$ cat src/rtl/axis_uart_pkg.sv
// axis_uart_pkg: shared FSM encodings and baud timing helpers for axis_uart_link
package axis_uart_pkg;
   typedef enum logic [2:0] {
      S_IDLE,
      S_START,
      S_DATA,
      S_PARITY,
      S_STOP,
      S_GAP
   } uart_state_t;

   function automatic int clks_per_bit(input int clk_freq, input int baud);
      return clk_freq / baud;
   endfunction

   function automatic int baud_cnt_width(input int cpb);
      return $clog2(cpb);
   endfunction
endpackage

$ cat src/rtl/axis_uart_sync_fifo.sv
// axis_uart_sync_fifo: synchronous FIFO with registered full/empty/count, no fall-through
module axis_uart_sync_fifo #(
   parameter int WIDTH = 9,
   parameter int DEPTH = 8
) (
   input  logic             clk,
   input  logic             rst,
   input  logic             wr_en,
   input  logic [WIDTH-1:0] wr_data,
   input  logic             rd_en,
   output logic [WIDTH-1:0] rd_data,
   output logic             full,
   output logic             empty,
   output logic [$clog2(DEPTH):0] count
);
   localparam int AW = $clog2(DEPTH);
   logic [WIDTH-1:0] mem [DEPTH];
   logic [AW:0] wr_ptr, rd_ptr, count_n;
   logic wr, rd;
   assign wr = wr_en && !full;
   assign rd = rd_en && !empty;
   assign count_n = count + (AW+1)'(wr) - (AW+1)'(rd);
   assign rd_data = mem[rd_ptr[AW-1:0]];
   // full sits high during reset so the upstream sees no ready until the first clock after release
   always_ff @(posedge clk or negedge rst) begin
      if (!rst) begin
         wr_ptr <= '0;
         rd_ptr <= '0;
         count  <= '0;
         full   <= 1'b1;
         empty  <= 1'b1;
      end else begin
         wr_ptr <= wr_ptr + (AW+1)'(wr);
         rd_ptr <= rd_ptr + (AW+1)'(rd);
         count  <= count_n;
         full   <= count_n == (AW+1)'(DEPTH);
         empty  <= count_n == '0;
      end
   end
   always_ff @(posedge clk) begin
      if (wr) mem[wr_ptr[AW-1:0]] <= wr_data;
   end
endmodule

$ cat src/rtl/axis_uart_link.sv
// axis_uart_link: full-duplex AXI-Stream <-> UART bridge with TX FIFO and sticky RX errors
// Optional parity bit and rx_parity_err port when AXIS_UART_PARITY_EN is defined.
module axis_uart_link
   import axis_uart_pkg::*;
#(
   parameter int DATA_BITS  = 8,
   parameter int FIFO_DEPTH = 8,
   parameter int CLK_FREQ   = 50000000,
   parameter int BAUD       = 115200,
   parameter int STOP_BITS  = 1,
   parameter int IDLE_GAP   = 2
`ifdef AXIS_UART_PARITY_EN
   , parameter bit PARITY_ODD = 1'b0
`endif
) (
   input  logic                 clk,
   input  logic                 rst,
   input  logic [DATA_BITS-1:0] s_axis_tdata,
   input  logic                 s_axis_tvalid,
   input  logic                 s_axis_tlast,
   output logic                 s_axis_tready,
   output logic                 uart_tx,
   input  logic                 uart_rx,
   output logic [DATA_BITS-1:0] m_axis_tdata,
   output logic                 m_axis_tvalid,
   input  logic                 m_axis_tready,
   output logic                 tx_busy,
   output logic                 rx_frame_err,
   output logic                 rx_overrun,
   input  logic                 err_clr
`ifdef AXIS_UART_PARITY_EN
   , output logic               rx_parity_err
`endif
);
`ifdef AXIS_UART_PARITY_EN
   localparam bit PAR_EN = 1'b1;
`else
   localparam bit PAR_EN = 1'b0;
   localparam bit PARITY_ODD = 1'b0;
`endif
   localparam int CPB = clks_per_bit(CLK_FREQ, BAUD);
   localparam int CW = baud_cnt_width(CPB);
   localparam logic [CW-1:0] CPB_LAST = CW'(CPB - 1);
   localparam logic [CW-1:0] HALF_LAST = CW'(CPB / 2 - 1);

   logic fifo_full, fifo_empty, fifo_pop;
   logic [DATA_BITS:0] fifo_dout;
   logic [$clog2(FIFO_DEPTH):0] fifo_count;

   axis_uart_sync_fifo #(.WIDTH(DATA_BITS + 1), .DEPTH(FIFO_DEPTH)) u_fifo (
      .clk     (clk),
      .rst     (rst),
      .wr_en   (s_axis_tvalid),
      .wr_data ({s_axis_tlast, s_axis_tdata}),
      .rd_en   (fifo_pop),
      .rd_data (fifo_dout),
      .full    (fifo_full),
      .empty   (fifo_empty),
      .count   (fifo_count)
   );

   assign s_axis_tready = !fifo_full;

   uart_state_t tx_state, tx_state_n;
   logic [CW-1:0] tx_cnt;
   logic [7:0] tx_bit;
   logic [DATA_BITS-1:0] tx_shift;
   logic tx_last, tx_par, tx_line, tx_tick;
   assign tx_tick = tx_cnt == CPB_LAST;
   assign tx_busy = tx_state != S_IDLE || fifo_count != '0;

   always_comb begin
      tx_state_n = tx_state;
      fifo_pop = 1'b0;
      case (tx_state)
         S_IDLE: begin
            fifo_pop = !fifo_empty;
            tx_state_n = fifo_empty ? S_IDLE : S_START;
         end
         S_START:  tx_state_n = tx_tick ? S_DATA : S_START;
         S_DATA:   tx_state_n = (tx_tick && tx_bit == 8'(DATA_BITS - 1)) ? (PAR_EN ? S_PARITY : S_STOP) : S_DATA;
         S_PARITY: tx_state_n = tx_tick ? S_STOP : S_PARITY;
         S_STOP:   tx_state_n = !(tx_tick && tx_bit == 8'(STOP_BITS - 1)) ? S_STOP :
                                (tx_last && IDLE_GAP > 0) ? S_GAP : S_IDLE;
         S_GAP:    tx_state_n = (tx_tick && tx_bit == 8'(IDLE_GAP - 1)) ? S_IDLE : S_GAP;
         default:  tx_state_n = S_IDLE;
      endcase
      // line level is computed for the state being entered so uart_tx can be a plain register
      tx_line = tx_state_n == S_START ? 1'b0 :
                tx_state_n == S_DATA ? ((tx_state == S_DATA && tx_tick) ? tx_shift[1] : tx_shift[0]) :
                tx_state_n == S_PARITY ? tx_par : 1'b1;
   end

   always_ff @(posedge clk or negedge rst) begin
      if (!rst) begin
         tx_state <= S_IDLE;
         tx_cnt   <= '0;
         tx_bit   <= '0;
         tx_shift <= '0;
         tx_last  <= 1'b0;
         tx_par   <= 1'b0;
         uart_tx  <= 1'b1;
      end else begin
         tx_state <= tx_state_n;
         tx_cnt   <= (tx_state_n != tx_state || tx_tick) ? '0 : tx_cnt + 1'b1;
         tx_bit   <= tx_state_n != tx_state ? '0 : tx_tick ? tx_bit + 1'b1 : tx_bit;
         uart_tx  <= tx_line;
         if (fifo_pop) begin
            tx_shift <= fifo_dout[DATA_BITS-1:0];
            tx_last  <= fifo_dout[DATA_BITS];
            tx_par   <= ^fifo_dout[DATA_BITS-1:0] ^ PARITY_ODD;
         end else if (tx_state == S_DATA && tx_tick) begin
            tx_shift <= tx_shift >> 1;
         end
      end
   end

   uart_state_t rx_state, rx_state_n;
   logic [CW-1:0] rx_cnt;
   logic [7:0] rx_bit;
   logic [DATA_BITS-1:0] rx_shift;
   logic rx_s1, rx_s2, rx_prev, rx_par_bad, rx_tick, rx_done, rx_good, out_free;
   assign rx_tick  = rx_cnt == CPB_LAST;
   assign rx_done  = rx_state == S_STOP && rx_tick;
   assign rx_good  = rx_done && rx_s2 && !rx_par_bad;
   assign out_free = !m_axis_tvalid || m_axis_tready;

   // GAP doubles as the wait-for-line-high state after a framing error
   always_comb begin
      rx_state_n = rx_state;
      case (rx_state)
         S_IDLE:   rx_state_n = (rx_prev && !rx_s2) ? S_START : S_IDLE;
         S_START:  rx_state_n = rx_cnt != HALF_LAST ? S_START : rx_s2 ? S_IDLE : S_DATA;
         S_DATA:   rx_state_n = (rx_tick && rx_bit == 8'(DATA_BITS - 1)) ? (PAR_EN ? S_PARITY : S_STOP) : S_DATA;
         S_PARITY: rx_state_n = rx_tick ? S_STOP : S_PARITY;
         S_STOP:   rx_state_n = !rx_tick ? S_STOP : rx_s2 ? S_IDLE : S_GAP;
         S_GAP:    rx_state_n = rx_s2 ? S_IDLE : S_GAP;
         default:  rx_state_n = S_IDLE;
      endcase
   end

   always_ff @(posedge clk or negedge rst) begin
      if (!rst) begin
         rx_s1         <= 1'b1;
         rx_s2         <= 1'b1;
         rx_prev       <= 1'b1;
         rx_state      <= S_IDLE;
         rx_cnt        <= '0;
         rx_bit        <= '0;
         rx_shift      <= '0;
         rx_par_bad    <= 1'b0;
         m_axis_tdata  <= '0;
         m_axis_tvalid <= 1'b0;
         rx_frame_err  <= 1'b0;
         rx_overrun    <= 1'b0;
      end else begin
         rx_s1    <= uart_rx;
         rx_s2    <= rx_s1;
         rx_prev  <= rx_s2;
         rx_state <= rx_state_n;
         rx_cnt   <= (rx_state_n != rx_state || rx_tick) ? '0 : rx_cnt + 1'b1;
         rx_bit   <= rx_state_n != rx_state ? '0 : rx_tick ? rx_bit + 1'b1 : rx_bit;
         if (rx_state == S_DATA && rx_tick) rx_shift <= {rx_s2, rx_shift[DATA_BITS-1:1]};
         if (rx_state == S_PARITY && rx_tick) rx_par_bad <= rx_s2 != (^rx_shift ^ PARITY_ODD);
         if (rx_good && out_free) m_axis_tdata <= rx_shift;
         m_axis_tvalid <= (rx_good && out_free) || (m_axis_tvalid && !m_axis_tready);
         rx_frame_err  <= (rx_done && !rx_s2) || (rx_frame_err && !err_clr);
         rx_overrun    <= (rx_good && !out_free) || (rx_overrun && !err_clr);
      end
   end

`ifdef AXIS_UART_PARITY_EN
   always_ff @(posedge clk or negedge rst) begin
      if (!rst) rx_parity_err <= 1'b0;
      else rx_parity_err <= (rx_done && rx_s2 && rx_par_bad) || (rx_parity_err && !err_clr);
   end
`endif
endmodule
$ cat config.mk
export PLATFORM = asap7
export DESIGN_NAME = axis_uart_link
export DESIGN_NICKNAME = d
export VERILOG_FILES = /design/src/rtl/axis_uart_pkg.sv /design/src/rtl/axis_uart_sync_fifo.sv /design/src/rtl/axis_uart_link.sv
export SDC_FILE = /design/constraint.sdc
export NUM_CORES = 1
export LEC_CHECK = 0
export BUFFER_PORTS_ARGS = -buffer_cell BUFx2_ASAP7_75t_R
export CAP_MARGIN = 0
export CORE_AREA = 1 1 18.5 18.7
export CORNER = TC
export CTS_CLUSTER_DIAMETER = 50
export CTS_CLUSTER_SIZE = 24
export DETAILED_ROUTE_END_ITERATION = 6
export DIE_AREA = 0 0 19.5 19.7
export PLACE_DENSITY = 0.59
export SLEW_MARGIN = 20
export SYNTH_ARGS = -nofsm -noshare
export SYNTH_HDL_FRONTEND = slang
export SYNTH_HIERARCHICAL = 1
export SYNTH_MINIMUM_KEEP_SIZE = 0
export SYNTH_SLANG_ARGS = --single-unit
export TNS_END_PERCENT = 10
$ cat constraint.sdc
# times in ps, capacitances in fF
create_clock -name clk -period 417 [get_ports clk]
set_input_delay 41.7 -clock clk [delete_from_list [all_inputs] [get_ports clk]]
set_output_delay 41.7 -clock clk [all_outputs]
set_load 2 [all_outputs]
==> metrics.txt, run 1 <==
status finished, final reports clean; root buffer cell BUFx4; Iter 0 DRT Violations 124; P_leak 0.107 uW; synthesis warning total 33; clock transition at the registers of the reported paths 16 ps; fin crit period 375 ps; Power Dens Cells 12100 mW/mm2; # rows 65; vias in the first global route 7030; I/O pin cnt 29; worst skew pair latency 87 ps; Async SR Flop Fraction 54.4%; top post-synthesis cells by area DFFASRHQNx1, DFFHQNx1, NAND2x1; Num CTS Buffers 17; worst hold path type primary input to asynchronous set/reset pin; final hold vios 0; Main synth FF type DFFASRHQNx1; Setup-failing EPs final 0; CTS tree done; die width 19.5 um; setup_tns 0 ps; MaxCap Viol Count 0; start point of the critical path tx_cnt[4]$_DFF_PN0_; post-DR vias/cell 6.86; total gr overflow 0; hold buffer count at CTS 19; GRT Overall Usage 6.93%; Netlist Area Pre-Place 121 um2; CTS Buffer Depth 2; area share of the leading cell type in the synthesized netlist 27.0%; Startpoint Class register; slew margin rel. 39.2%; DP Cell Count 1057; Resized Gates After CTS 0; CTS Sinks 158; flops & latches, synth 158; sequential cell area fraction in the yosys report 44.4%; clk_skew 7.30 ps; fraction of layout cells with a size suffix above 1 32.0%; post-place setup slack 42.3 ps; Required @ worst endpoint 481 ps; Antenna Nets Post-Route 0; post-CTS setup buffer count 0; Yosys cell types 41; total via count in the routed design 7606; number of port buffers 28; path type of the worst setup path register to register; Worst-Margin Slew 195 ps; H-tree depth 4; first-pass GRT wire length 3460 um; Ant. Diodes 0; die area 384 um2; fin nets 981; GP Congestion 0.537; 1st-pass router iterations 4; core area 306 um2; worst setup margin 42.5 ps; Initial Util 39.5%; Tcrit/Tclk final 89.8%; final slew viol count 0; Peak VDD IR 3.18 mV; Fmax 2.67 GHz; non-filler instance count after layout 1108; detailed-placement wirelength estimate 1410 um; RSZ-0062 raised after global routing no; # DRC 0; CP Capture Type register; Avg Inst Size Synth 0.143 um2; Routed Wire Length 2130 um; Cells after Synth 843; synthesis-to-finish area growth 10.3%; routed wire length per instance 1.92 um; Die Height 19.7 um; FF-to-FF Start tx_cnt[4]$_DFF_PN0_; pin count of the biggest net entering global routing 52; cell taking the most area after synthesis DFFASRHQNx1; Arr. time, crit path 438 ps; worst-path fanout max 16
-- routing by layer --
metal	GRT usage [%]	vias to the layer above	routed length (um)
M1	-	3025	-
M2	16.3	4334	952
M3	14.2	221	1050
M4	1.78	26	98
M5	1.44	0	28
M6	0	0	0
M7	0	-	0
-- final timing paths --
check | end | slack, ps | cells past startpoint
setup / recovery | tx_bit[6]$_DFFE_PN0P_ | 42 | 6
hold / removal | rx_s1$_DFF_PN1_ | 4 | 4
setup reg to reg | tx_bit[6]$_DFFE_PN0P_ | 42 | 6
hold reg to reg | rx_s2$_DFF_PN1_ | 46 | 1
max in group asynchronous | tx_cnt[8]$_DFF_PN0_ | 312 | 5
min in group clk | u_fifo/mem[4][1]$_DFFE_PP_ | 5 | 3
-- state kept, by name (all words and copies together) (netlist names), 3 cells and up --
| signal | count |
|---|---|
| rx_state | 3 |
| u_fifo/wr_ptr | 3 |
| tx_state | 3 |
| u_fifo/count | 4 |
| tx_cnt | 9 |
| rx_shift | 8 |
| tx_shift | 8 |
| m_axis_tdata | 8 |
| rx_cnt | 9 |
| u_fifo/rd_ptr | 3 |
| rx_bit | 8 |
| u_fifo/mem | 72 |
| tx_bit | 8 |
-- synthesized netlist by cell type (all sizes together), types with 7 or more instances --
library cell    n
OR3            34
AND4           31
AND5            8
OR4            11
OR2            19
AO21           46
NAND2         120
AOI21          11
BUF            43
INV            87
AND2           12
DFFASRHQN      86
DFFHQN         72
OR5             7
NOR2           26
AND3           37
XOR2           14
XNOR2          25
OA211          34
OAI21          20
OA21           82
-- cells in the final DEF, fill, tap and decap left out, types with 8 or more instances in the layout --
| cell type | count |
|---|---|
| NOR2x1 | 26 |
| OAI21x1 | 20 |
| OA211x2 | 34 |
| DFFHQNx1 | 72 |
| BUFx10 | 17 |
| OA21x2 | 82 |
| AOI21x1 | 11 |
| AND2x2 | 11 |
| BUFx3 | 13 |
| OR4x1 | 11 |
| BUFx2 | 47 |
| AO21x1 | 44 |
| OR2x2 | 19 |
| XOR2x2 | 14 |
| AND3x1 | 32 |
| AND4x2 | 11 |
| INVx1 | 84 |
| AND4x1 | 20 |
| NAND2x2 | 8 |
| TIEHIx1 | 86 |
| DFFASRHQNx1 | 86 |
| OR3x1 | 34 |
| XNOR2x2 | 25 |
| AND5x1 | 8 |
| NAND2x1 | 112 |
-- cells by family after synthesis --
kind of cell	share of synthesized area [%]
buffers and inverters	7.97
AO/OA/AOI/OAI	18.1
other	0.0724
flip-flops	44.4
adder cells (fa/ha/maj)	0.169
AND/OR/NAND/NOR	24.1
XOR/XNOR	5.18
-- cell type report --
type                    count  area [um2]
flip-flops and latches    158        53.6
clock inverters             8        1.21
repair buffers             62        4.93
well taps                 130        3.79
fillers                  1549         173
tie cells                  86        3.76
clock buffers              24        4.55
multi-input cells         553        57.5
inverters                  87        3.88
-- worst max-delay path, cell delays in order (launching register included) --
cell         delay, ps
DFFASRHQNx1         72
OR2x2               31
OR4x1               69
NOR3x1              26
AO221x1             45
OA211x2             58
AND4x2              44
-- where the power goes --
part | internal [uW] | switching [uW]
clock | 232 | 183
combinational | 303 | 204
sequential | 579 | 105
total | 1110 | 492
-- per-stage QoR --
stage | util, % | hold slack, ps | cell area, um2 | power [uW]
finish | 43.5 | 3.67 | 133 | 1610
global route | 43.5 | 0.0301 | 133 | 1660
CTS | 43.5 | 0.788 | 133 | 1610
detailed placement | 41.2 | 47.2 | 126 | 1200
global placement | 41.2 | 46.7 | 126 | 1200
floorplan | - | 15.0 | 124 | 1180
Note: power is estimated with default switching activity, not from simulation.
==> run 2, diff against run 1 <==
==> constraint.sdc (replaced) <==
# times in ps, capacitances in fF
create_clock -name clk -period 417 [get_ports clk]
set_input_delay 62.55 -clock clk [delete_from_list [all_inputs] [get_ports clk]]
set_output_delay 62.55 -clock clk [all_outputs]
set_load 2 [all_outputs]
==> metrics.txt, run 2 (synthesized netlist as in run 1, its figures left out) <==
crit-path cells BUFx3 > NAND2x1 > OA211x2 > OR3x1 > OA21x2 > XNOR2x2 > XNOR2x2 > XNOR2x2 > OA21x2; slew margin rel. 39.6% (+0.39 points); Power Total 1660 uW (+3.4%); 1st-pass router iterations 6 (+2); post-place setup slack 40.6 ps (-1.71 ps); Worst-Margin Slew 193 ps (-1.26 ps); Routed Wire Length 2110 um (-0.61%); core area 306 um2 (unchanged); CP Capture Type register; Die Height 19.7 um (unchanged); hold endpoint rx_overrun$_DFF_PN0_; Arr. time, crit path 450 ps (+12 ps); most frequent cells in the layout NAND2x1, DFFASRHQNx1, TIEHIx1; total via count in the routed design 7582 (-0.32%); hold buffer count at CTS 3 (-16); Required @ worst endpoint 482 ps (+2 ps); non-filler instance count after layout 1097 (-0.99%); final slew viol count 0 (unchanged); die width 19.5 um (unchanged); fin nets 970 (-1.1%); status finished, final reports clean; RSZ-0062 raised after global routing no; Resized Gates After CTS 0 (unchanged); # DRC 0 (unchanged); detailed-placement wirelength estimate 1430 um (+1.2%); clk_skew 6.53 ps (-0.774 ps); post-DR vias/cell 6.91 (+0.68%); commonest non-fill, non-tap cell in the layout NAND2x1; max reg flops 72 (unchanged); root buffer cell BUFx4; Ant. Diodes 0 (unchanged); worst skew pair latency 86 ps (about the same); number of port buffers 28 (unchanged); P_leak 0.107 uW (+0.80%); synthesis-to-finish area growth 10.4%; first-pass GRT wire length 3430 um (-0.78%); cell mode on critical path XNOR2x2; GP Congestion 0.543 (+1.2%); setup_tns 0 ps (unchanged); Worst R2R Path Depth 9 (+3); Antenna Nets Post-Route 0 (unchanged); pin count of the biggest net entering global routing 45 (-13%); Fmax 2.60 GHz (-2.8%); CP max stage cell DFFASRHQNx1; worst-path fanout max 36 (+20); CTS Buffer Depth 2 (unchanged); r2r setup slk 32 ps (-11 ps); H-tree depth 4 (unchanged); vias in the first global route 6844 (-2.6%); Peak VDD IR 3.82 mV (+20%); # rows 65 (unchanged); fraction of layout cells with a size suffix above 1 31.2% (-0.77 points); DP Cell Count 1061 (+0.38%); total gr overflow 0 (unchanged); clock transition at the registers of the reported paths 17 ps (about the same); final hold vios 0 (unchanged); routed wire length per instance 1.93 um (+0.38%); fin crit period 385 ps (+10.7 ps); Setup-failing EPs final 0 (unchanged); Startpoint Class register; hold depth 3; Hold Crit Start m_axis_tready; post-CTS setup buffer count 0 (unchanged); CTS Sinks 158 (unchanged); Num CTS Buffers 17 (unchanged); Iter 0 DRT Violations 116 (-6.5%); CTS tree done; die area 384 um2 (unchanged); MaxCap Viol Count 0 (unchanged); crit-path max cell delay 75 ps (+2 ps); GRT Overall Usage 6.85% (-0.078 points); path type of the worst setup path register to register; Tcrit/Tclk final 92.4% (+2.6 points); Power Dens Cells 12500 mW/mm2 (+3.3%); FF-to-FF Start u_fifo/rd_ptr[1]$_DFF_PN0_; Initial Util 39.5% (unchanged); R2R Path End tx_par$_DFFE_PN0P_; worst hold path type primary input to register; worst setup margin 31.7 ps (-10.7 ps); I/O pin cnt 29 (unchanged)
-- run 2: changes by cell type in the layout (fill, tap and decap cells not counted), moves of 3 or more --
cell	change
BUFx4f	-3
BUFx3	+6
BUFx2	-16
INVx5	-3
-- run 2: how the worst max path moves through the flow --
stage | startpoint | end | slack, ps | cells past startpoint
after floorplan | tx_state[0]$_DFF_PN0_ | u_fifo/full$_DFF_PN1_ | 8 | 12
after global placement | u_fifo/rd_ptr[1]$_DFF_PN0_ | tx_par$_DFFE_PN0P_ | 43 | 9
after detailed placement | u_fifo/rd_ptr[1]$_DFF_PN0_ | tx_par$_DFFE_PN0P_ | 41 | 9
after CTS | u_fifo/rd_ptr[1]$_DFF_PN0_ | tx_par$_DFFE_PN0P_ | 33 | 9
after global routing | u_fifo/rd_ptr[1]$_DFF_PN0_ | tx_par$_DFFE_PN0P_ | 21 | 9
final | u_fifo/rd_ptr[1]$_DFF_PN0_ | tx_par$_DFFE_PN0P_ | 32 | 9
-- run 2: final cells by class --
cell class	instances	area [um2]
well taps	130	3.79
multi-input cells	553	57.5
repair buffers	51	4.07
clock inverters	9	1.59
clock buffers	23	5.21
flip-flops and latches	158	53.6
fillers	1537	173
inverters	87	3.88
tie cells	86	3.76
-- run 2: power breakdown --
part	total, uW	switching (uW)	leakage, uW	internal (uW)
Combinational	505	203	0.0683	302
Clock	473	195	0.00918	278
Sequential	683	105	0.0299	578
-- run 2: routing by layer --
layer	routed length, um	up-vias	GRT usage, %
M1	-	3003	-
M2	931	4292	16.5
M3	1050	268	13.8
M4	111	19	1.75
M5	23	0	1.31
M6	0	0	0
M7	0	-	0
-- run 2: critical path, delay by kind of cell, from the launching register on --
family                 cells  cell delay (ps)
AO/OA/AOI/OAI              3               82
XOR/XNOR                   3               94
buffers and inverters      1               63
flip-flops                 1               75
AND/OR/NAND/NOR            2               45
-- run 2: per-stage QoR --
stage | hold slack [ps] | utilization (%) | cell area [um2]
2_1_floorplan | 35.9 | - | 124
3_3_place_gp | 46.6 | 41.2 | 126
3_5_place_dp | 47.3 | 41.2 | 126
4_1_cts | 0.378 | 43.5 | 133
5_1_grt | 5.64 | 43.6 | 133
6_report | 10.5 | 43.6 | 133
